**src/rtl/ax_probe_pkg.sv**
```systemverilog
`default_nettype none
// ============================================================================
//  Module      : ax_probe_pkg
//  Description : Shared types and constants for the approximate-circuit
//                truth-table probe (FSM state encoding, parameter defaults
//                and legal limits).
//  Revision    : 1.0 - initial release
// ============================================================================
package ax_probe_pkg;

    // Input count: defaults and legal range
    localparam int c_n_in_def    = 6;
    localparam int c_n_in_min    = 1;
    localparam int c_n_in_max    = 8;

    // Latency of the circuit under test: defaults and legal range
    localparam int c_dut_lat_def = 0;
    localparam int c_dut_lat_min = 0;
    localparam int c_dut_lat_max = 7;

    // Sweep controller states
    typedef enum logic [1:0] {
        ST_IDLE  = 2'd0,
        ST_RUN   = 2'd1,
        ST_DRAIN = 2'd2,
        ST_DONE  = 2'd3
    } probe_state_t;

endpackage : ax_probe_pkg
`default_nettype wire

```
**src/rtl/ax_probe_dly.sv**
```systemverilog
`default_nettype none
// ============================================================================
//  Module      : ax_probe_dly
//  Description : Valid/index delay line that aligns issued patterns with the
//                response of a pipelined circuit under test. LAT register
//                stages; a plain wire when LAT is 0. Cleared by rst or flush.
//  Revision    : 1.0 - initial release
// ============================================================================
module ax_probe_dly #(
    parameter int LAT = 0,
    parameter int W   = 6
) (
    input  logic         clk,
    input  logic         rst,
    input  logic         i_flush,
    input  logic         i_vld,
    input  logic [W-1:0] i_idx,
    output logic         o_vld,
    output logic [W-1:0] o_idx
);

    if (LAT == 0) begin : g_pass
        // No storage: clock, reset and flush have nothing to act on
        logic w_unused;
        assign w_unused = &{1'b0, clk, rst, i_flush};
        assign o_vld    = i_vld;
        assign o_idx    = i_idx;
    end else begin : g_pipe
        logic [LAT-1:0]        r_vld;
        logic [LAT-1:0][W-1:0] r_idx;

        // Shift valid and index one stage per cycle; clear everything on flush
        always_ff @(posedge clk) begin
            if (rst || i_flush) begin
                r_vld <= '0;
                r_idx <= '0;
            end else begin
                r_vld[0] <= i_vld;
                r_idx[0] <= i_idx;
                for (int s = 1; s < LAT; s++) begin
                    r_vld[s] <= r_vld[s-1];
                    r_idx[s] <= r_idx[s-1];
                end
            end
        end

        assign o_vld = r_vld[LAT-1];
        assign o_idx = r_idx[LAT-1];
    end

endmodule : ax_probe_dly
`default_nettype wire

```
**src/rtl/ax_tt_probe.sv**
```systemverilog
`default_nettype none
// ============================================================================
//  Module      : ax_tt_probe
//  Description : Sweeps all 2**N_IN input patterns through an approximate
//                circuit, captures its truth table and counts the Hamming
//                distance to a golden truth table.
//                Optional feature macro: AX_PROBE_ERRMAP_EN adds the err_map
//                output (per-pattern error bitmap).
//  Revision    : 1.0 - initial release
// ============================================================================
module ax_tt_probe
    import ax_probe_pkg::*;
#(
    parameter int  N_IN    = c_n_in_def,
    parameter int  DUT_LAT = c_dut_lat_def,
    localparam int TT      = 2 ** N_IN
) (
    input  logic            clk,
    input  logic            rst,
    input  logic            start,
    input  logic            abort,
    input  logic [TT-1:0]   golden_tt,
    output logic [N_IN-1:0] dut_pi,
    input  logic            dut_po,
    output logic            busy,
    output logic            done,
    output logic [TT-1:0]   tt_out,
    output logic [N_IN:0]   err_cnt
`ifdef AX_PROBE_ERRMAP_EN
    ,
    output logic [TT-1:0]   err_map
`endif
);

    localparam logic [N_IN-1:0] c_last_idx = {N_IN{1'b1}};
    localparam logic [N_IN:0]   c_err_max  = {1'b1, {N_IN{1'b0}}};

    probe_state_t    r_state;
    logic            r_busy;
    logic            r_done;
    logic [N_IN-1:0] r_pi;
    logic [TT-1:0]   r_golden;
    logic [TT-1:0]   r_tt;
    logic [N_IN:0]   r_err;

    logic            w_start_acc;
    logic            w_iss_vld;
    logic            w_dly_vld;
    logic [N_IN-1:0] w_dly_idx;
    logic            w_cap;
    logic            w_mis;

    // A start is honoured only from IDLE and only if abort is not also asserted
    assign w_start_acc = (r_state == ST_IDLE) && start && !abort;
    assign w_iss_vld   = (r_state == ST_RUN);
    assign w_cap       = w_dly_vld && !abort;
    assign w_mis       = dut_po ^ r_golden[w_dly_idx];

    ax_probe_dly #(
        .LAT (DUT_LAT),
        .W   (N_IN)
    ) u_dly (
        .clk     (clk),
        .rst     (rst),
        .i_flush (abort),
        .i_vld   (w_iss_vld),
        .i_idx   (r_pi),
        .o_vld   (w_dly_vld),
        .o_idx   (w_dly_idx)
    );

    // Sweep controller with registered busy/done flags
    always_ff @(posedge clk) begin
        if (rst) begin
            r_state <= ST_IDLE;
            r_busy  <= 1'b0;
            r_done  <= 1'b0;
        end else begin
            case (r_state)
                ST_IDLE: begin
                    r_done <= 1'b0;
                    if (w_start_acc) begin
                        r_state <= ST_RUN;
                        r_busy  <= 1'b1;
                    end
                end
                ST_RUN: begin
                    if (abort) begin
                        r_state <= ST_IDLE;
                        r_busy  <= 1'b0;
                    end else if (r_pi == c_last_idx) begin
                        // Combinational DUT: the last capture happens now
                        if (DUT_LAT == 0) begin
                            r_state <= ST_DONE;
                            r_done  <= 1'b1;
                        end else begin
                            r_state <= ST_DRAIN;
                        end
                    end
                end
                ST_DRAIN: begin
                    if (abort) begin
                        r_state <= ST_IDLE;
                        r_busy  <= 1'b0;
                    end else if (w_dly_vld && (w_dly_idx == c_last_idx)) begin
                        r_state <= ST_DONE;
                        r_done  <= 1'b1;
                    end
                end
                ST_DONE: begin
                    r_state <= ST_IDLE;
                    r_busy  <= 1'b0;
                    r_done  <= 1'b0;
                end
                default: begin
                    r_state <= ST_IDLE;
                    r_busy  <= 1'b0;
                    r_done  <= 1'b0;
                end
            endcase
        end
    end

    // Pattern generator: counts 0..TT-1 while running, holds otherwise
    always_ff @(posedge clk) begin
        if (rst) begin
            r_pi <= '0;
        end else if (w_start_acc) begin
            r_pi <= '0;
        end else if ((r_state == ST_RUN) && !abort && (r_pi != c_last_idx)) begin
            r_pi <= r_pi + 1'b1;
        end
    end

    // Golden snapshot, truth-table capture and saturating error count
    always_ff @(posedge clk) begin
        if (rst) begin
            r_golden <= '0;
            r_tt     <= '0;
            r_err    <= '0;
        end else if (w_start_acc) begin
            r_golden <= golden_tt;
            r_tt     <= '0;
            r_err    <= '0;
        end else if (w_cap) begin
            r_tt[w_dly_idx] <= dut_po;
            if (w_mis && (r_err != c_err_max)) begin
                r_err <= r_err + 1'b1;
            end
        end
    end

`ifdef AX_PROBE_ERRMAP_EN
    logic [TT-1:0] r_err_map;

    // Per-pattern mismatch bitmap, built alongside the capture
    always_ff @(posedge clk) begin
        if (rst) begin
            r_err_map <= '0;
        end else if (w_start_acc) begin
            r_err_map <= '0;
        end else if (w_cap) begin
            r_err_map[w_dly_idx] <= w_mis;
        end
    end

    assign err_map = r_err_map;
`endif

    assign dut_pi  = r_pi;
    assign busy    = r_busy;
    assign done    = r_done;
    assign tt_out  = r_tt;
    assign err_cnt = r_err;

endmodule : ax_tt_probe
`default_nettype wire
```
**config.mk**
```make
export PLATFORM = ihp-sg13g2
export DESIGN_NAME = ax_tt_probe
export DESIGN_NICKNAME = d
export VERILOG_FILES = /design/src/rtl/ax_probe_pkg.sv /design/src/rtl/ax_probe_dly.sv /design/src/rtl/ax_tt_probe.sv
export SDC_FILE = /design/constraint.sdc
export NUM_CORES = 1
export LEC_CHECK = 0
export BUFFER_PORTS_ARGS = -buffer_cell sg13g2_buf_2
export CAP_MARGIN = 0
export CORE_MARGIN = 17
export CORE_UTILIZATION = 60
export CTS_BUF_LIST = sg13g2_buf_16
export CTS_CLUSTER_DIAMETER = 60
export DETAILED_ROUTE_END_ITERATION = 16
export HOLD_SLACK_MARGIN = 0.03
export PLACE_DENSITY = 0.86
export SKIP_CTS_REPAIR_TIMING = 1
export SYNTH_ARGS = -nofsm -noshare
export SYNTH_HDL_FRONTEND = slang
export SYNTH_HIERARCHICAL = 1
export SYNTH_SLANG_ARGS = --single-unit
```
**constraint.sdc**
```tcl
create_clock -name clk -period 3.6 [get_ports clk]
set_input_delay 0.36 -clock clk [delete_from_list [all_inputs] [get_ports clk]]
set_output_delay 0.36 -clock clk [all_outputs]
set_load 0.005 [all_outputs]
```
==> results.yml, run 1 <==
synthesis:
  synth-seq-cells: 145
  synth_largest_area_cell: "sg13g2_dfrbpq_1"
  synth-seq-area-share_pct: 53.08
  syn_inst: 814
  synthesis.area_um2: 13380
  netlist-cell-type-count: 33
  synth_area_per_cell_um2: 16.44
  synthDominantCellAreaShare_pct: 53.08
  synth_flop_cell: "sg13g2_dfrbpq_1"
  netlist_top_cells_area: "sg13g2_dfrbpq_1 53%, sg13g2_a21oi_1 9.4%, sg13g2_nand2_1 8.0%"
  yosys_warnings: 4
critical_path:
  worst-r2r-setup-slack_ns: 1.39
  setup.worst_path.class: "flop to flop"
  cp_max_fo: 8
  worstSetupStartpointType: "flop"
  worstSetupEndpointType: "flop"
  worst_ep_required_time_ns: 3.76
  worst_ep_arrival_time_ns: 2.38
finish:
  post_route_cells_drive_above_1_share_pct: 17.14
  postLayoutCellArea_um2: 17940
  layout.cells.non_filler: 1167
  nets_finish: 1223
  insertedDiodeCount: 0
  commonest_non_fill_non_tap_cells_in_the_layout: "147 x sg13g2_nand2_1, 147 x sg13g2_buf_2, 145 x sg13g2_dfrbpq_1, 145 x sg13g2_tiehi, 139 x sg13g2_a21oi_1"
  area_delta_synth_final_pct: 34.08
  final_util_pct: 81.80
sta:
  fmax_mhz: 452.1
  setup_violations: 0
  timing.final.max_slew_violations: 0
  period_needed_ns: 2.212
  setup-tns-final_ns: 0
  post-route-period-util_pct: 61.44
  final-hold-violation-count: 0
  slew_headroom_pct: 68.38
  number_of_max_fanout_violations_in_the_final_report: 1
  rsz0062_at_grt: "false"
  worst_clock_skew_ns: 0.004089
  max_slew.worst_pin.slew_ns: 0.7929
global_routing:
  globalRoute.totalOverflow: 0
  grt_antenna_before_repair: 0
  grt_first_pass_wirelength_mm: 51.64
  grt_max_degree: 17
  groute.usage.overall_pct: 13.48
  first_global_vias: 7282
place:
  placed_cells_incl_taps: 1103
  port_buffers: 147
  placement.cell_area_um2: 15640
  place_hpwl_mm: 22.75
  globalplace.congestion: 0.5200
clocking:
  cts_tree: "done"
  cts_buffers: 49
  tritoncts_num_sinks: 145
  cts.clk_slew.worst_paths_ns: 0.02
  cts_buffer_depth: 3
  h-tree-depth: 5
  clock_latency_ns: 0.28
  root_buffer: "sg13g2_buf_16"
floorplanning:
  num_tap_cells: 0
  start_util_pct: 61.01
  rows: 39
  core_region_area_um2: 21940
  die_w_um: 183.4
  die_h_um: 183.4
  io_pins: 148
  fp.dieArea_um2: 33620
detailed_routing:
  route.final.wire_length_mm: 33.57
  route.detailed.vias_per_inst: 6.260
  metal3_length_mm: 13.67
  drt_iter0_markers: 602
  detail_route.drc_violations: 0
  route.antenna.remaining_nets: 0
  wire_per_inst_um: 28.76
  dr_wl_metal4_mm: 2.637
  routedLengthmetal2_mm: 17.21
  first_pass_iters: 5
  route.vias.total: 7306
status:
  failed_checks: "fanout limit"
  status: "finished with violations"
power:
  cellPowerDensity_nw_per_um2: 283.6
  cellLeakagePower_nw: 397.4
  ir_worst_vdd_v: 0.004449
worst_hold_path:
  hold_path.class: "input port to flop"
job:
  maxCapViolCount: 0
==> metrics by stage <==
stage / setup WS, ns / power, W / hold slack, ns
after floorplan: 2.022 / 0.002344 / 0.2772
after global placement: 1.638 / 0.002397 / 0.2896
after detailed placement: 1.530 / 0.002401 / 0.2964
after CTS: 1.450 / 0.005087 / 0.2295
after global routing: 1.277 / 0.005191 / 0.2321
final: 1.388 / 0.005088 / 0.2480
==> critical path: stages, from the launching register on <==
cell and delay, ns:
sg13g2_dfrbpq_1 0.24, sg13g2_buf_1 0.35, sg13g2_buf_1 0.25, sg13g2_nor2_1 0.09, sg13g2_a22oi_1 0.10, sg13g2_nand3_1 0.14, sg13g2_a221oi_1 0.31, sg13g2_buf_1 0.23
sg13g2_a21oi_1 0.12, sg13g2_nor2_1 0.09, sg13g2_mux2_1 0.17
==> power by group <==
group	switching [W]	internal [W]
clock network	0.000706	0.00198
registers	0.0000157	0.00223
logic	0.0000995	0.0000575
==> cell families after synthesis <==
family / share of synthesized area, %
mux: 4.908
other cells: 0.05423
xor+xnor: 0.5423
simple gates: 20.74
compound gates: 14.90
buf+inv: 5.776
flops: 53.08
==> cell type report <==
| cell class | instances | area, um2 |
|---|---|---|
| clock buffer | 49 | 2223 |
| clock inverter | 15 | 81.65 |
| fill | 801 | 3992 |
| inverter | 10 | 56.25 |
| multi-input combinational | 574 | 5499 |
| sequential | 145 | 7103 |
| tie | 145 | 1052 |
| timing repair buffer | 229 | 1929 |
==> cells in the mapped netlist (9+ instances only) <==
| library cell | count |
|---|---|
| sg13g2_mux2_1 | 11 |
| sg13g2_nor2_1 | 27 |
| sg13g2_mux4_1 | 12 |
| sg13g2_and2_1 | 14 |
| sg13g2_nand2_1 | 147 |
| sg13g2_o21ai_1 | 69 |
| sg13g2_a21oi_1 | 139 |
| sg13g2_inv_1 | 9 |
| sg13g2_nor2b_1 | 9 |
| sg13g2_nor3_1 | 12 |
| sg13g2_buf_2 | 11 |
| sg13g2_nand3b_1 | 10 |
| sg13g2_dfrbpq_1 | 145 |
| sg13g2_nand3_1 | 77 |
| sg13g2_buf_1 | 66 |
| sg13g2_nand2b_1 | 9 |
==> routing by layer <==
layer   track usage (%)  part of all wire [%]
Metal5                0                  0.14
Metal4            1.457                   7.9
Metal3            19.17                    41
Metal2            35.34                    51
==> state kept, by name, indices dropped and copies added (netlist names) <==
register	cells
err_cnt	7
dut_pi	6
r_state	2
done	1
tt_out	64
r_golden	64
busy	1
==> path summary, 6_finish.rpt <==
path / start / end / depth (start not counted)
worst min-delay path: golden_tt[59] / r_golden[59] / 3
worst max register to register: dut_pi[0] / err_cnt[4] / 10
worst max-delay path: dut_pi[0] / err_cnt[4] / 10
worst min register to register: r_golden[2] / r_golden[2] / 2
(Power assumes the default switching activity.)
==> run 2, diff against run 1 <==
--- a/config.mk
+++ b/config.mk
@@ -8,12 +8,12 @@
 export BUFFER_PORTS_ARGS = -buffer_cell sg13g2_buf_2
 export CAP_MARGIN = 0
 export CORE_MARGIN = 17
-export CORE_UTILIZATION = 60
+export CORE_UTILIZATION = 51
 export CTS_BUF_LIST = sg13g2_buf_16
 export CTS_CLUSTER_DIAMETER = 60
 export DETAILED_ROUTE_END_ITERATION = 16
 export HOLD_SLACK_MARGIN = 0.03
-export PLACE_DENSITY = 0.86
+export PLACE_DENSITY = 0.78
 export SKIP_CTS_REPAIR_TIMING = 1
 export SYNTH_ARGS = -nofsm -noshare
 export SYNTH_HDL_FRONTEND = slang
==> constraint.sdc (replaced) <==
create_clock -name clk -period 2 [get_ports clk]
set_input_delay 0.2 -clock clk [delete_from_list [all_inputs] [get_ports clk]]
set_output_delay 0.2 -clock clk [all_outputs]
set_load 0.005 [all_outputs]
==> results.yml, run 2 (synthesis gave the netlist of run 1 again) <==
detailed_routing:
  detail_route.drc_violations: 0
  drt_iter0_markers: 491
  routedLengthmetal2_mm: 16.20
  first_pass_iters: 4
  route.vias.total: 6892
  metal3_length_mm: 13.64
  wire_per_inst_um: 26.30
  route.antenna.remaining_nets: 0
  route.detailed.vias_per_inst: 5.787
  route.final.wire_length_mm: 31.32
  dr_wl_metal4_mm: 1.381
clocking:
  cts_buffers: 49
  cts_buffer_depth: 3
  clock_latency_ns: 0.29
  cts.clk_slew.worst_paths_ns: 0.02
  h-tree-depth: 5
  root_buffer: "sg13g2_buf_16"
  tritoncts_num_sinks: 145
  cts_tree: "done"
global_routing:
  grt_first_pass_wirelength_mm: 48.36
  grt_max_degree: 17
  grt_antenna_before_repair: 0
  globalRoute.totalOverflow: 0
  first_global_vias: 7113
  groute.usage.overall_pct: 10.86
critical_path:
  r2r.worst_path.cells: 10
  worstSetupStartpointType: "flop"
  worst_ep_required_time_ns: 2.17
  worstSetupEndpointType: "flop"
  critical_path.slowest_cell: "sg13g2_mux4_1"
  worst_path_dominant_cell_family: "buffers and inverters"
  timing.critical_path.slowest_cell_delay_ns: 0.26
  cp_max_fo: 7
  worst-r2r-setup-slack_ns: 0.15
  worstPathBufferInverterCount: 3
  worst_ep_arrival_time_ns: 2.02
  setup.worst_path.class: "flop to flop"
  crit_path_cell_chain: "buf_2 > mux4_1 > nand2_1 > nand3_1 > a221oi_1 > buf_1 > buf_1 > and3_2 > nor2_1 > mux2_1"
  crit_path_frequent_cell: "sg13g2_buf_1"
  critical_path.reg2reg.startpoint: "dut_pi[0]"
  rr_endpoint: "err_cnt[4]"
floorplanning:
  start_util_pct: 52.27
  io_pins: 148
  fp.dieArea_um2: 38410
  core_region_area_um2: 25600
  die_h_um: 196.0
  num_tap_cells: 0
  die_w_um: 196.0
  rows: 42
place:
  port_buffers: 147
  globalplace.congestion: 0.5426
  place_hpwl_mm: 23.49
finish:
  regArea_um2: 7105
  layout_commonest_cell: "sg13g2_buf_2"
  nets_finish: 1247
  post_route_cells_drive_above_1_share_pct: 17.80
  n_fill_cell: 1189
  area_delta_synth_final_pct: 35.55
  commonest_non_fill_non_tap_cells_in_the_layout: "158 x sg13g2_buf_2, 147 x sg13g2_nand2_1, 145 x sg13g2_tiehi"
  multiInputGateArea_um2: 5499
  insertedDiodeCount: 0
  final_util_pct: 70.85
sta:
  slew_headroom_pct: 85.68
  fmax_mhz: 540.8
  final-hold-violation-count: 0
  period_needed_ns: 1.849
  max_slew.worst_pin.slew_ns: 0.3591
  number_of_max_fanout_violations_in_the_final_report: 1
  rsz0062_at_grt: "false"
  setup_violations: 0
  setup-tns-final_ns: 0
  timing.final.max_slew_violations: 0
  worst_clock_skew_ns: 0.003734
  post-route-period-util_pct: 92.46
power:
  cellLeakagePower_nw: 592.5
  cellPowerDensity_nw_per_um2: 503.4
  ir_worst_vdd_v: 0.004210
status:
  failed_checks: "fanout limit"
  status: "finished with violations"
worst_hold_path:
  worstHoldPathCells: 3
  hold_path.class: "input port to flop"
  min_to: "r_golden[5]"
  timing.hold.worst.start: "golden_tt[5]"
job:
  maxCapViolCount: 0
## run 2: cell count changes in the layout (fill, tap and decap cells not counted)
| cell | delta |
|---|---|
| sg13g2_dfrbpq_2 | +1 |
| sg13g2_buf_1 | +13 |
| sg13g2_dfrbpq_1 | -1 |
| sg13g2_buf_2 | +11 |
## run 2: power breakdown
group	internal (W)	switching (W)	total [W]
logic	0.000107	0.000169	0.000276
registers	0.00401	0.0000267	0.00404
clock network	0.00357	0.00125	0.00482
## run 2: worst max-delay path by stage
stage | startpoint | end | slack [ns] | cells after the start
finish | dut_pi[0] | err_cnt[4] | 0.15 | 10
global route | dut_pi[0] | err_cnt[1] | 0.008 | 9
CTS | dut_pi[1] | err_cnt[1] | 0.05 | 10
detailed placement | dut_pi[1] | err_cnt[4] | 0.13 | 11
global placement | dut_pi[1] | err_cnt[4] | 0.20 | 11
floorplan | dut_pi[0] | err_cnt[0] | 0.42 | 11
## run 2: final cells by class
type | count | share of cell area, %
sequential | 145 | 39.17
multi-input combinational | 574 | 30.32
clock buffer | 49 | 12.25
timing repair buffer | 253 | 11.70
tie | 145 | 5.801
clock inverter | 15 | 0.4501
inverter | 10 | 0.3101
## run 2: worst min-delay path, delay by kind of cell
| kind | cells | cell delay [ns] |
|---|---|---|
| compound gates | 1 | 0.05 |
| simple gates | 1 | 0.03 |
| buf+inv | 1 | 0.06 |
## run 2: stage by stage
step	power, W	worst slack [ns]	instance area [um2]	cells	hold WS, ns
after floorplan	0.004219	0.4216	14430	958	0.2772
after global placement	0.004321	0.1976	15830	1127	0.2905
after detailed placement	0.004328	0.1330	15830	1127	0.2953
after CTS	0.009143	0.05258	18130	1191	0.06040
after global routing	0.009333	0.008419	18140	1191	0.07336
final	0.009133	0.1509	18140	1191	0.08740
## run 2: routing by layer
layer	part of all wire, %	vias up	track usage (%)
Metal5	0.30	-	0.09024
Metal3	44	225	16.73
Metal2	52	3116	27.45
Metal4	4.4	10	0.4032
Metal1	-	3541	-
==> run 3, diff against run 2 <==
--- a/config.mk
+++ b/config.mk
@@ -14,6 +14,7 @@
 export DETAILED_ROUTE_END_ITERATION = 16
 export HOLD_SLACK_MARGIN = 0.03
 export PLACE_DENSITY = 0.78
+export RECOVER_POWER = 25
 export SKIP_CTS_REPAIR_TIMING = 1
 export SYNTH_ARGS = -nofsm -noshare
 export SYNTH_HDL_FRONTEND = slang
==> constraint.sdc (replaced) <==
create_clock -name clk -period 1.65 [get_ports clk]
set_input_delay 0.165 -clock clk [delete_from_list [all_inputs] [get_ports clk]]
set_output_delay 0.165 -clock clk [all_outputs]
set_load 0.005 [all_outputs]
==> results.yml, run 3 (synthesis gave the netlist of run 1 again) <==
sta:
  number_of_max_fanout_violations_in_the_final_report: 1
  holdWs_ns: 0.04835
  final-hold-violation-count: 0
  post-route-period-util_pct: 96.76
  max_slew.worst_pin.slew_ns: 0.3052
  finalWorstSetupSlack_ns: 0.05352
  period_needed_ns: 1.596
  worst_clock_skew_ns: 0.005136
  setup_violations: 0
  timing.final.max_slew_violations: 0
  fmax_mhz: 626.4
  slew_headroom_pct: 87.83
power:
  ir_worst_vdd_v: 0.01082
  cellLeakagePower_nw: 586.7
  cellPowerDensity_nw_per_um2: 606.6
  post_route_total_power_w: 0.01108
global_routing:
  grt_antenna_before_repair: 0
  gr-usage-metal2_pct: 28.51
  globalRoute.totalOverflow: 0
  grt_first_pass_wirelength_mm: 49.51
  global_route.peak_usage_layer: "Metal2"
  grt.metal3_usage_pct: 16.86
  global_route.usage.metal4_pct: 0.7604
  grt_max_degree: 17
  first_global_vias: 7210
  groute.usage.overall_pct: 11.18
critical_path:
  worstSetupEndpointType: "flop"
  crit_path_frequent_cell: "sg13g2_buf_2"
  worstPathBufferInverterCount: 4
  critical_path.slowest_cell: "sg13g2_dfrbpq_2"
  worst_ep_arrival_time_ns: 1.76
  crit_path_cell_chain: "buf_8 > buf_2 > nand3b_1 > a21o_1 > nand3_1 > a221oi_1 > buf_2 > buf_1 > a21oi_1 > nor2_1 > mux2_1"
  worst_ep_required_time_ns: 1.81
  timing.critical_path.slowest_cell_delay_ns: 0.22
  worstSetupStartpointType: "flop"
  worst_path_dominant_cell_family: "buffers and inverters"
  setup.worst_path.class: "flop to flop"
  cp_max_fo: 8
detailed_routing:
  route.detailed.vias_per_inst: 5.883
  wire_per_inst_um: 26.68
  route.antenna.remaining_nets: 0
  route.final.wire_length_mm: 32.09
  drt_iter0_markers: 507
  detail_route.drc_violations: 0
  route.vias.total: 7077
  first_pass_iters: 7
place:
  dp_worst_setup_slack_ns: -0.07567
  placement.cell_area_um2: 15970
  globalplace.congestion: 0.5433
  place_hpwl_mm: 23.76
  port_buffers: 147
finish:
  area_delta_synth_final_pct: 36.43
  nets_finish: 1259
  layout_commonest_cell: "sg13g2_buf_1"
  insertedDiodeCount: 0
  post_route_cells_drive_above_1_share_pct: 14.46
  postLayoutCellArea_um2: 18260
  commonest_non_fill_non_tap_cells_in_the_layout: "152 x sg13g2_buf_1, 147 x sg13g2_nand2_1, 145 x sg13g2_tiehi"
job:
  maxCapViolCount: 0
floorplanning:
  die_h_um: 196.0
  num_tap_cells: 0
  start_util_pct: 52.27
  die_w_um: 196.0
  fp.dieArea_um2: 38410
  io_pins: 148
  core_region_area_um2: 25600
  rows: 42
clocking:
  cts_tree: "done"
  cts_buffer_depth: 3
  cts_buffers: 49
  root_buffer: "sg13g2_buf_16"
  clock_latency_ns: 0.29
  h-tree-depth: 5
  tritoncts_num_sinks: 145
  cts.clk_slew.worst_paths_ns: 0.02
status:
  failed_checks: "fanout limit"
  status: "finished with violations"
worst_hold_path:
  hold_path.class: "input port to flop"
-- run 3: cell count changes in the layout (fill, tap and decap cells not counted), moves of 2 or more --
cell,delta
sg13g2_buf_1,+57
sg13g2_buf_2,-52
sg13g2_buf_8,+6
sg13g2_dfrbpq_1,-2
sg13g2_dfrbpq_2,+2
-- run 3: area by class of cell --
class | instances | area [um2]
flip-flops and latches | 145 | 7109
tie cells | 145 | 1052
multi-input cells | 574 | 5514
inverters | 10 | 58.06
repair buffers | 265 | 2221
clock buffers | 49 | 2223
clock inverters | 15 | 81.65
fillers | 1177 | 7347
-- run 3: layer usage --
layer / up-vias / wire (um)
Metal1: 3561 / -
Metal2: 3225 / 16310
Metal4: 2 / 2001
Metal5: - / 3
Metal3: 289 / 13780
-- run 3: worst paths after layout --
check	from	slack (ns)	cells after the start	endpoint
worst max register to register	dut_pi[1]	0.05	11	err_cnt[4]
worst max-delay path	dut_pi[1]	0.05	11	err_cnt[4]
worst min register to register	tt_out[1]	0.30	2	tt_out[1]
worst min-delay path	rst	0.05	2	r_golden[10]
-- run 3: power by group --
part	total (W)	switching [W]	internal (W)
clock network	0.00583	0.00151	0.00432
logic	0.000348	0.000211	0.000137
registers	0.00490	0.0000335	0.00486
total	0.0111	0.00175	0.00932
-- run 3: through the flow --
step           instances  setup TNS (ns)  utilization (%)
6_report            1203               0            71.31
5_1_grt             1203       -0.002329            71.31
4_1_cts             1198         -0.2980            71.36
3_5_place_dp        1134         -0.2626            62.37
3_3_place_gp        1134        -0.02222            62.37
2_1_floorplan        958               0                -
-- run 3: worst register-to-register path, delay by kind of cell (launching register included) --
family | cells | stage delay (ns)
flops | 1 | 0.22
compound gates | 3 | 0.38
buf+inv | 4 | 0.42
simple gates | 3 | 0.28
mux | 1 | 0.16
